### src/rtl/song_pkg.sv
// Shared encodings for the song playback path.
// Word layout, op codes and scheduler states.
package song_pkg;

  localparam int PITCH_MSB = 31;
  localparam int PITCH_LSB = 26;
  localparam int DUR_MSB   = 25;
  localparam int DUR_LSB   = 14;
  localparam int GAP_MSB   = 13;
  localparam int GAP_LSB   = 2;
  localparam int OP_MSB    = 1;
  localparam int OP_LSB    = 0;

  typedef enum logic [1:0] {
    OP_NOTE = 2'b00,
    OP_REST = 2'b01,
    OP_END  = 2'b10,
    OP_LOOP = 2'b11
  } op_e;

  typedef enum logic [2:0] {
    S_IDLE,
    S_LEAD,
    S_FETCH,
    S_WAIT,
    S_DECODE,
    S_GAP,
    S_DONE
  } state_e;

  typedef struct packed {
    logic [5:0]  pitch;
    logic [11:0] dur;
    logic [11:0] gap;
    op_e         op;
  } word_t;

  function automatic word_t unpack_word(input logic [31:0] d);
    word_t w;
    w.pitch = d[PITCH_MSB:PITCH_LSB];
    w.dur   = d[DUR_MSB:DUR_LSB];
    w.gap   = d[GAP_MSB:GAP_LSB];
    w.op    = op_e'(d[OP_MSB:OP_LSB]);
    return w;
  endfunction

endpackage

### src/rtl/note_scheduler_tick_countdown.sv
// 12-bit load/decrement-on-tick counter with zero flag.
// A pending tick at load time is absorbed into a nonzero load value.
module tick_countdown (
  input  logic        clk,
  input  logic        reset,
  input  logic        load,
  input  logic [11:0] load_val,
  input  logic        pend,
  input  logic        dec,
  output logic        zero
);

  logic [11:0] cnt;

  always_ff @(posedge clk or negedge reset) begin
    if (!reset) begin
      cnt <= '0;
    end else if (load) begin
      if (pend && load_val != 12'd0)
        cnt <= load_val - 12'd1;
      else
        cnt <= load_val;
    end else if (dec && cnt != 12'd0) begin
      cnt <= cnt - 12'd1;
    end
  end

  assign zero = (cnt == 12'd0);

endmodule

### src/rtl/note_scheduler.sv
// Song sequencer: walks note words in song memory and
// issues timed note_trigger pulses to the action interpreter.
module note_scheduler
  import song_pkg::*;
#(
  parameter int          ADDR_W     = 10,
  parameter logic [11:0] LEAD_TICKS = 12'd10
) (
  input  logic              clk,
  input  logic              reset,
  input  logic              tick,
  input  logic              start,
  input  logic              stop,
  input  logic              pause,
  output logic [ADDR_W-1:0] rom_addr,
  input  logic [31:0]       rom_data,
  output logic              note_trigger,
  output logic [17:0]       note_data,
  output logic              playing,
  output logic              done,
  output logic [ADDR_W-1:0] song_pos
);

  state_e state;
  word_t  w;
  logic   pend_q;
  logic   tick_ok;
  logic   fetching;
  logic   pend_eff;
  logic   last_addr;
  logic   lead_load;
  logic   gap_load;
  logic   lead_zero;
  logic   gap_zero;

  assign w         = unpack_word(rom_data);
  assign tick_ok   = tick & ~pause;
  assign fetching  = (state == S_FETCH) || (state == S_WAIT) ||
                     (state == S_DECODE);
  assign pend_eff  = pend_q | (tick_ok & fetching);
  assign last_addr = &rom_addr;
  assign playing   = (state != S_IDLE) && (state != S_DONE);

  assign lead_load = start && !stop;
  assign gap_load  = !stop && !start && (state == S_DECODE) &&
                     (w.op == OP_NOTE || w.op == OP_REST);

  tick_countdown u_lead (
    .clk      (clk),
    .reset    (reset),
    .load     (lead_load),
    .load_val (LEAD_TICKS),
    .pend     (1'b0),
    .dec      (tick_ok && state == S_LEAD),
    .zero     (lead_zero)
  );

  tick_countdown u_gap (
    .clk      (clk),
    .reset    (reset),
    .load     (gap_load),
    .load_val (w.gap),
    .pend     (pend_eff),
    .dec      (tick_ok && state == S_GAP),
    .zero     (gap_zero)
  );

  always_ff @(posedge clk or negedge reset) begin
    if (!reset) begin
      state        <= S_IDLE;
      rom_addr     <= '0;
      note_trigger <= 1'b0;
      note_data    <= '0;
      done         <= 1'b0;
      song_pos     <= '0;
      pend_q       <= 1'b0;
    end else begin
      note_trigger <= 1'b0;
      done         <= 1'b0;
      if (stop) begin
        state  <= S_IDLE;
        pend_q <= 1'b0;
      end else if (start) begin
        state    <= S_LEAD;
        rom_addr <= '0;
        pend_q   <= 1'b0;
      end else begin
        if (tick_ok && fetching)
          pend_q <= 1'b1;
        unique case (state)
          S_IDLE, S_DONE: ;
          S_LEAD:  if (lead_zero) state <= S_FETCH;
          S_FETCH: state <= S_WAIT;
          S_WAIT:  state <= S_DECODE;
          S_DECODE: begin
            unique case (w.op)
              OP_NOTE, OP_REST: begin
                if (w.op == OP_NOTE) begin
                  note_trigger <= 1'b1;
                  note_data    <= {w.pitch, w.dur};
                end
                song_pos <= rom_addr;
                // zero gap chains straight to the next fetch (chords)
                if (w.gap == 12'd0) begin
                  if (last_addr) begin
                    done  <= 1'b1;
                    state <= S_DONE;
                  end else begin
                    rom_addr <= rom_addr + ADDR_W'(1);
                    state    <= S_FETCH;
                  end
                end else begin
                  state  <= S_GAP;
                  pend_q <= 1'b0;
                end
              end
              OP_LOOP: begin
                rom_addr <= '0;
                state    <= S_FETCH;
              end
              OP_END: begin
                done  <= 1'b1;
                state <= S_DONE;
              end
            endcase
          end
          S_GAP: begin
            if (gap_zero) begin
              if (last_addr) begin
                done  <= 1'b1;
                state <= S_DONE;
              end else begin
                rom_addr <= rom_addr + ADDR_W'(1);
                state    <= S_FETCH;
              end
            end
          end
          default: state <= S_IDLE;
        endcase
      end
    end
  end

endmodule

### config.mk
export PLATFORM = ihp-sg13g2
export DESIGN_NAME = note_scheduler
export DESIGN_NICKNAME = d
export VERILOG_FILES = /design/src/rtl/song_pkg.sv /design/src/rtl/note_scheduler_tick_countdown.sv /design/src/rtl/note_scheduler.sv
export SDC_FILE = /design/constraint.sdc
export NUM_CORES = 1
export LEC_CHECK = 0
export BUFFER_PORTS_ARGS = -buffer_cell sg13g2_buf_2
export CORE_ASPECT_RATIO = 0.9
export CORE_UTILIZATION = 40
export CTS_BUF_LIST = sg13g2_buf_4 sg13g2_buf_8 sg13g2_buf_16
export DETAILED_ROUTE_END_ITERATION = 6
export HOLD_SLACK_MARGIN = 0.05
export REMOVE_ABC_BUFFERS = 1
export SYNTH_ARGS = -nofsm -noshare
export SYNTH_HDL_FRONTEND = slang
export SYNTH_SLANG_ARGS = --single-unit
### constraint.sdc
create_clock -name clk -period 1.65 [get_ports clk]
set_input_delay 0.33 -clock clk [delete_from_list [all_inputs] [get_ports clk]]
set_output_delay 0.33 -clock clk [all_outputs]
set_load 0.01 [all_outputs]
==> results of run 1 <==
-- layout make-up --
class	instances	area [µm²]	share of cell area [%]
Sequential cell	68	3331	38.67
Multi-Input combinational cell	284	3065	35.57
Timing Repair Buffer	137	1294	15.02
Clock buffer	17	740.3	8.593
Inverter	22	119.8	1.390
Clock inverter	12	65.32	0.7582
-- Yosys cell counts --
| master | number |
|---|---|
| nand3b_1 | 1 |
| a22oi_1 | 15 |
| and2_1 | 5 |
| nor2b_1 | 4 |
| and4_1 | 3 |
| nand2b_1 | 11 |
| dfrbpq_1 | 68 |
| mux2_1 | 26 |
| xor2_1 | 5 |
| nor4_1 | 9 |
| nor2b_2 | 1 |
| nand2_1 | 31 |
| or2_1 | 8 |
| nand3_1 | 14 |
| nand4_1 | 8 |
| or4_1 | 8 |
| nor4_2 | 2 |
| nor3_1 | 13 |
| xnor2_1 | 8 |
| or3_1 | 12 |
| or2_2 | 1 |
| nor2_1 | 23 |
| a21o_1 | 8 |
| a21oi_1 | 22 |
| and3_1 | 1 |
| o21ai_1 | 36 |
| buf_4 | 1 |
| buf_1 | 9 |
| a221oi_1 | 8 |
| inv_1 | 22 |
| nor3_2 | 1 |
| buf_2 | 5 |
-- sequential cells by signal, indices dropped and copies added (netlist names) --
signal        count
note_trigger      1
u_lead.cnt       12
u_gap.cnt        12
rom_addr         10
done              1
note_data        18
pend_q            1
state             3
song_pos         10
-- where the power goes --
| group | switching [mW] | internal, mW |
|---|---|---|
| clock | 0.611 | 1.50 |
| sequential | 0.0248 | 2.26 |
| combinational | 0.112 | 0.0986 |
-- per-layer routing --
metal   vias up  share of wire, %  GRT usage [%]
Metal1     1757                 -              -
Metal5        -                 0              0
Metal4        0               1.5              0
Metal2     1593                56          19.07
Metal3       47                42          11.23
-- path summary, 6_finish.rpt --
check	from	endpoint	cells past startpoint
min reg2reg	song_pos[2]	song_pos[2]	2
max reg2reg	u_gap.cnt[3]	rom_addr[5]	6
min	rom_data[26]	note_data[12]	2
max	state[1]	playing	4
min in group asynchronous	reset	u_gap.cnt[5]	1
max in group asynchronous	reset	song_pos[8]	3
-- what timing repair did --
action | in CTS | in global routing
endpoints found under the setup margin | 0 | 0
hold buffers | 12 | 4
hold endpoints to repair | 12 | 4
gates resized for setup | 0 | 0
-- worst max-delay path, delay by kind of cell (launching register included) --
kind	cells	cell delay, ns
buf+inv	2	0.24
flops	1	0.21
simple gates	2	0.31
-- cells by family after synthesis --
kind of cell,Yosys count,share of synthesized area [%]
buffers and inverters,37,3.689
XOR/XNOR,13,2.842
AO/OA/AOI/OAI,89,13.65
flip-flops,68,50.17
multiplexers,26,7.104
AND/OR/NAND/NOR,156,22.54
==> metrics.yaml, run 1 <==
final_layout:
  finalNetCount: 568
  nFillCells: 876
  utilization_pct: 54.31
  fin_cells: 540
  finalInstanceArea_um2: 8615
  areaGrowthSynthToFinish_pct: 29.73
  drive_gt1_share_pct: 19.26
  antenna_cells: 0
  layout_commonest_cell: "buf_2"
  final_cell_mix: "buf_2 (81), dfrbpq_1 (68), buf_1 (39), o21ai_1 (36), inv_1 (34)"
floorplan:
  die_width_um: 170.8
  coreArea_um2: 15860
  row_count: 31
  die_y_um: 157.2
  io_pins: 79
  tap-cell-count: 0
  initial_core_util_pct: 41.87
  fp.dieArea_um2: 26860
grt:
  grt_usage_pct: 7.354
  grt_first_pass_wirelength_mm: 22.49
  first_global_vias: 3484
  grt_max_degree: 17
  overflow: 0
  antenna_found_initial: 0
synth:
  yosys.area.top_type: "dfrbpq_1"
  synth.top_cells.by_area: "dfrbpq_1 (50%), mux2_1 (7.1%), o21ai_1 (4.9%), nand2_1 (3.4%), a21oi_1 (3.0%)"
  syn_inst: 389
  ys_warn_count: 1
  synth_seq_area_share_pct: 50.17
  synth_cell_types: 32
  netlist_area_um2: 6641
  yosysTopAreaCellShare_pct: 50.17
  ys_ff_latch: 68
  syn_avg_cell_area_um2: 17.07
worst_setup_path:
  crit_required_ns: 1.32
  worstPathArrival_ns: 1.20
  end_kind: "output pin"
  cp_slowest_cell: "dfrbpq_1"
  criticalPathCategory: "flop to output pin"
  worstPathCellList: "buf_1 > nor2b_1 > or3_1 > buf_2"
  start_kind: "flop"
  reg2reg_slack_ns: 0.17
  cp_max_fo: 7
  critical-path-max-stage-delay_ns: 0.21
flow_run:
  cap_violations: 0
timing:
  drv_fanout: 1
  finalCritPeriodShare_pct: 92.49
  tns_ns: 0
  hold_slack_ns: 0.07305
  setup_viol: 0
  drv_slew: 0
  worstMarginPinSlew_ns: 0.3297
  relSlewSlack_pct: 86.85
  fmax_mhz: 655.3
  layout_setup_ws_ns: 0.1239
  hold_viol: 0
  period_needed_ns: 1.526
  rsz0062_at_grt: "false"
  clock_skew_ns: 0.006115
pwr:
  leakagePower_nw: 509.9
  max-vdd-ir-drop_uv: 7413
  power.density_nw_per_um2: 535.2
  p_total_mw: 4.611
clock_network:
  root_buffer: "buf_4"
  cts_buffer_depth: 2
  clkLatencyLatePin_ns: 0.46
  cts_setup_buffers: 0
  clock-sinks: 68
  clkSlewWorstSetupHoldPaths_ns: 0.04
  cts_tree: "done"
  cts_buffers: 17
  cts-htree-levels: 4
placement:
  io_buffers: 78
  dpl.cell_count: 495
  dp_hpwl_mm: 10.86
  gp_congestion: 0.4810
  postPlaceCellArea_um2: 7548
  pre_cts_slack_ns: 0.01818
routing:
  viasPerCell: 6.291
  drt_wl_total_mm: 14.30
  post_drt_wl_per_cell_um: 26.49
  drtPass1Iterations: 4
  drc_errors: 0
  drt-metal2-wl_mm: 8.044
  drtIter0Drc: 148
  route.metal3.wl_mm: 6.051
  wl_metal4_um: 208
  num_vias: 3397
  ant_nets: 0
status:
  status: "finished, violations left"
  violations: "fanout limit"
worst_hold_path:
  hp-class: "primary input to flop"
(Power assumes the default switching activity.)
==> run 2, diff against run 1 <==
--- a/config.mk
+++ b/config.mk
@@ -11,6 +11,7 @@
 export CTS_BUF_LIST = sg13g2_buf_4 sg13g2_buf_8 sg13g2_buf_16
 export DETAILED_ROUTE_END_ITERATION = 6
 export HOLD_SLACK_MARGIN = 0.05
+export RECOVER_POWER = 25
 export REMOVE_ABC_BUFFERS = 1
 export SYNTH_ARGS = -nofsm -noshare
 export SYNTH_HDL_FRONTEND = slang
==> run 2 against run 1 <==
Compared with the run above:
- the run still ends with fanout limit unresolved
- critical endpoint unchanged
- first-iteration DRC count up 6.1%
- cell area about the same
- via count up 0.56%
- clock-buffer cell count unchanged
- wire length down 0.10%
- die area unchanged
==> metrics.yaml, run 2 (same netlist as run 1, synthesis figures left out) <==
timing:
  layout_setup_ws_ns: 0.1275  # was 0.1239 ns
  hold_viol: 0  # unchanged
  fmax_mhz: 656.8  # was 655.3 MHz
  setup_viol: 0  # unchanged
  rsz0062_at_grt: "false"  # unchanged
  worstMarginPinSlew_ns: 0.3296  # was 0.3297 ns
  period_needed_ns: 1.523  # was 1.526 ns
  drv_fanout: 1  # unchanged
  finalCritPeriodShare_pct: 92.27  # was 92.49%
  clock_skew_ns: 0.006116  # was 0.006115 ns
  drv_slew: 0  # unchanged
  hold_slack_ns: 0.07305  # about the same
  relSlewSlack_pct: 86.85  # about the same
clock_network:
  root_buffer: "buf_4"  # unchanged
  cts-htree-levels: 4  # unchanged
  cts_buffers: 17  # unchanged
  clkLatencyLatePin_ns: 0.46  # about the same
  cts_tree: "done"  # unchanged
  clkSlewWorstSetupHoldPaths_ns: 0.03  # was 0.04 ns
  clock-sinks: 68  # unchanged
  cts_buffer_depth: 2  # unchanged
worst_setup_path:
  cp_max_fo: 7  # unchanged
  worstPathArrival_ns: 1.19  # was 1.20 ns
  ff2ff_path_depth: 6  # unchanged
  r2r-end: "rom_addr[5]"  # unchanged
  r2r-start: "u_gap.cnt[3]"  # unchanged
  reg2reg_slack_ns: 0.17  # about the same
  criticalPathCategory: "flop to output pin"  # unchanged
  end_kind: "output pin"  # unchanged
  crit_required_ns: 1.32  # about the same
  start_kind: "flop"  # unchanged
routing:
  viasPerCell: 6.326  # was 6.291
  num_vias: 3416  # was 3397
  drt-metal2-wl_mm: 7.934  # was 8.044 mm
  drtIter0Drc: 157  # was 148
  route.metal3.wl_mm: 6.053  # was 6.051 mm
  wl_metal4_um: 300  # was 208 µm
  drt_wl_total_mm: 14.29  # was 14.30 mm
  ant_nets: 0  # unchanged
  drtPass1Iterations: 4  # unchanged
  drc_errors: 0  # unchanged
  post_drt_wl_per_cell_um: 26.46  # was 26.49 µm
final_layout:
  drive_gt1_share_pct: 18.70  # was 19.26%
  final_cell_mix: "buf_2 (78), dfrbpq_1 (68), buf_1 (42), o21ai_1 (36), inv_1 (34)"  # was buf_2 (81), dfrbpq_1 (68), buf_1 (39), o21ai_1 (36), inv_1 (34)
  finalInstanceArea_um2: 8609  # was 8615 µm²
  fin_cells: 540  # unchanged
  finalNetCount: 568  # unchanged
  utilization_pct: 54.28  # was 54.31%
  layout_commonest_cell: "buf_2"  # unchanged
  largest_reg_flops: 18  # unchanged
  nFillCells: 878  # was 876
  antenna_cells: 0  # unchanged
  largestRegisters: "note_data (18), u_gap.cnt (12), u_lead.cnt (12)"  # unchanged
  areaGrowthSynthToFinish_pct: 29.64  # was 29.73%
  regMostFlops: "note_data"  # unchanged
floorplan:
  coreArea_um2: 15860  # unchanged
  die_y_um: 157.2  # unchanged
  fp.dieArea_um2: 26860  # unchanged
  die_width_um: 170.8  # unchanged
  io_pins: 79  # unchanged
  tap-cell-count: 0  # unchanged
  initial_core_util_pct: 41.87  # unchanged
  row_count: 31  # unchanged
placement:
  gp_congestion: 0.4810  # unchanged
  postPlaceCellArea_um2: 7548  # unchanged
  dpl.cell_count: 495  # unchanged
  io_buffers: 78  # unchanged
  dp_hpwl_mm: 10.86  # unchanged
  pre_cts_slack_ns: 0.01818  # unchanged
grt:
  grt_usage_pct: 7.354  # unchanged
  antenna_found_initial: 0  # unchanged
  first_global_vias: 3484  # unchanged
  grt_max_degree: 17  # unchanged
  grt_first_pass_wirelength_mm: 22.49  # unchanged
  overflow: 0  # unchanged
status:
  status: "finished, violations left"  # unchanged
  violations: "fanout limit"  # unchanged
worst_hold_path:
  min_from: "rom_data[26]"  # unchanged
  hp-class: "primary input to flop"  # unchanged
  timing.hold.worst_path_depth: 2  # unchanged
  whs_endpoint: "note_data[12]"  # unchanged
pwr:
  power.density_nw_per_um2: 535.3  # was 535.2 nW/µm²
  leakagePower_nw: 509.7  # was 509.9 nW
  max-vdd-ir-drop_uv: 8399  # was 7413 µV
flow_run:
  cap_violations: 0  # unchanged
==> run 2: cell count changes in the layout (fill, tap and decap cells not counted) <==
cell,previous run,this run
buf_1,39,42
buf_2,81,78
==> run 2: worst max-delay path by stage <==
stage                         to  slack [ns]  cells after the start          from
detailed placement   rom_addr[1]        0.02                      7  rom_data[10]
CTS                      playing        0.11                      4      state[1]
floorplan           note_data[0]       -1.17                      4      state[2]
finish                   playing        0.13                      4      state[1]
global route             playing        0.05                      4      state[1]
global placement     rom_addr[6]        0.07                      7  rom_data[13]
==> run 2: area by class of cell <==
type                    instances  area [µm²]  share of cell area [%]
flip-flops and latches         68        3331                   38.69
multi-input cells             284        3065                   35.60
repair buffers                137        1288                   14.96
clock buffers                  17       740.3                   8.599
inverters                      22       119.8                   1.391
clock inverters                12       65.32                  0.7587
==> run 2: metal layers <==
metal	vias up	share of wire [%]	global-route usage [%]
Metal1	1759	-	-
Metal5	-	0	0
Metal4	0	2.1	0
Metal3	61	42	11.23
Metal2	1596	56	19.07
==> run 2: timing repair <==
item / CTS / global route
setup buffers: 0 / 0
hold endpoints to repair: 12 / 4
hold buffers: 12 / 4
gates resized for setup: 0 / 0
==> run 2: where the power goes <==
group          total [mW]  internal [mW]  switching (mW)
Clock                2.11           1.50           0.610
Sequential           2.29           2.26          0.0245
Combinational       0.210         0.0978           0.112
Total                4.61           3.86           0.746
==> run 2: metrics by stage <==
stage | TNS, ns | power (mW)
5_1_grt | 0 | 4.743
4_1_cts | 0 | 4.642
3_3_place_gp | 0 | 2.489
6_report | 0 | 4.608
2_1_floorplan | -24.47 | 2.389
3_5_place_dp | 0 | 2.496
==> run 2: worst max-delay path, stage by stage (launching register included) <==
cell and delay (ns):
dfrbpq_1 0.21, buf_1 0.14, nor2b_1 0.18, or3_1 0.13, buf_2 0.09
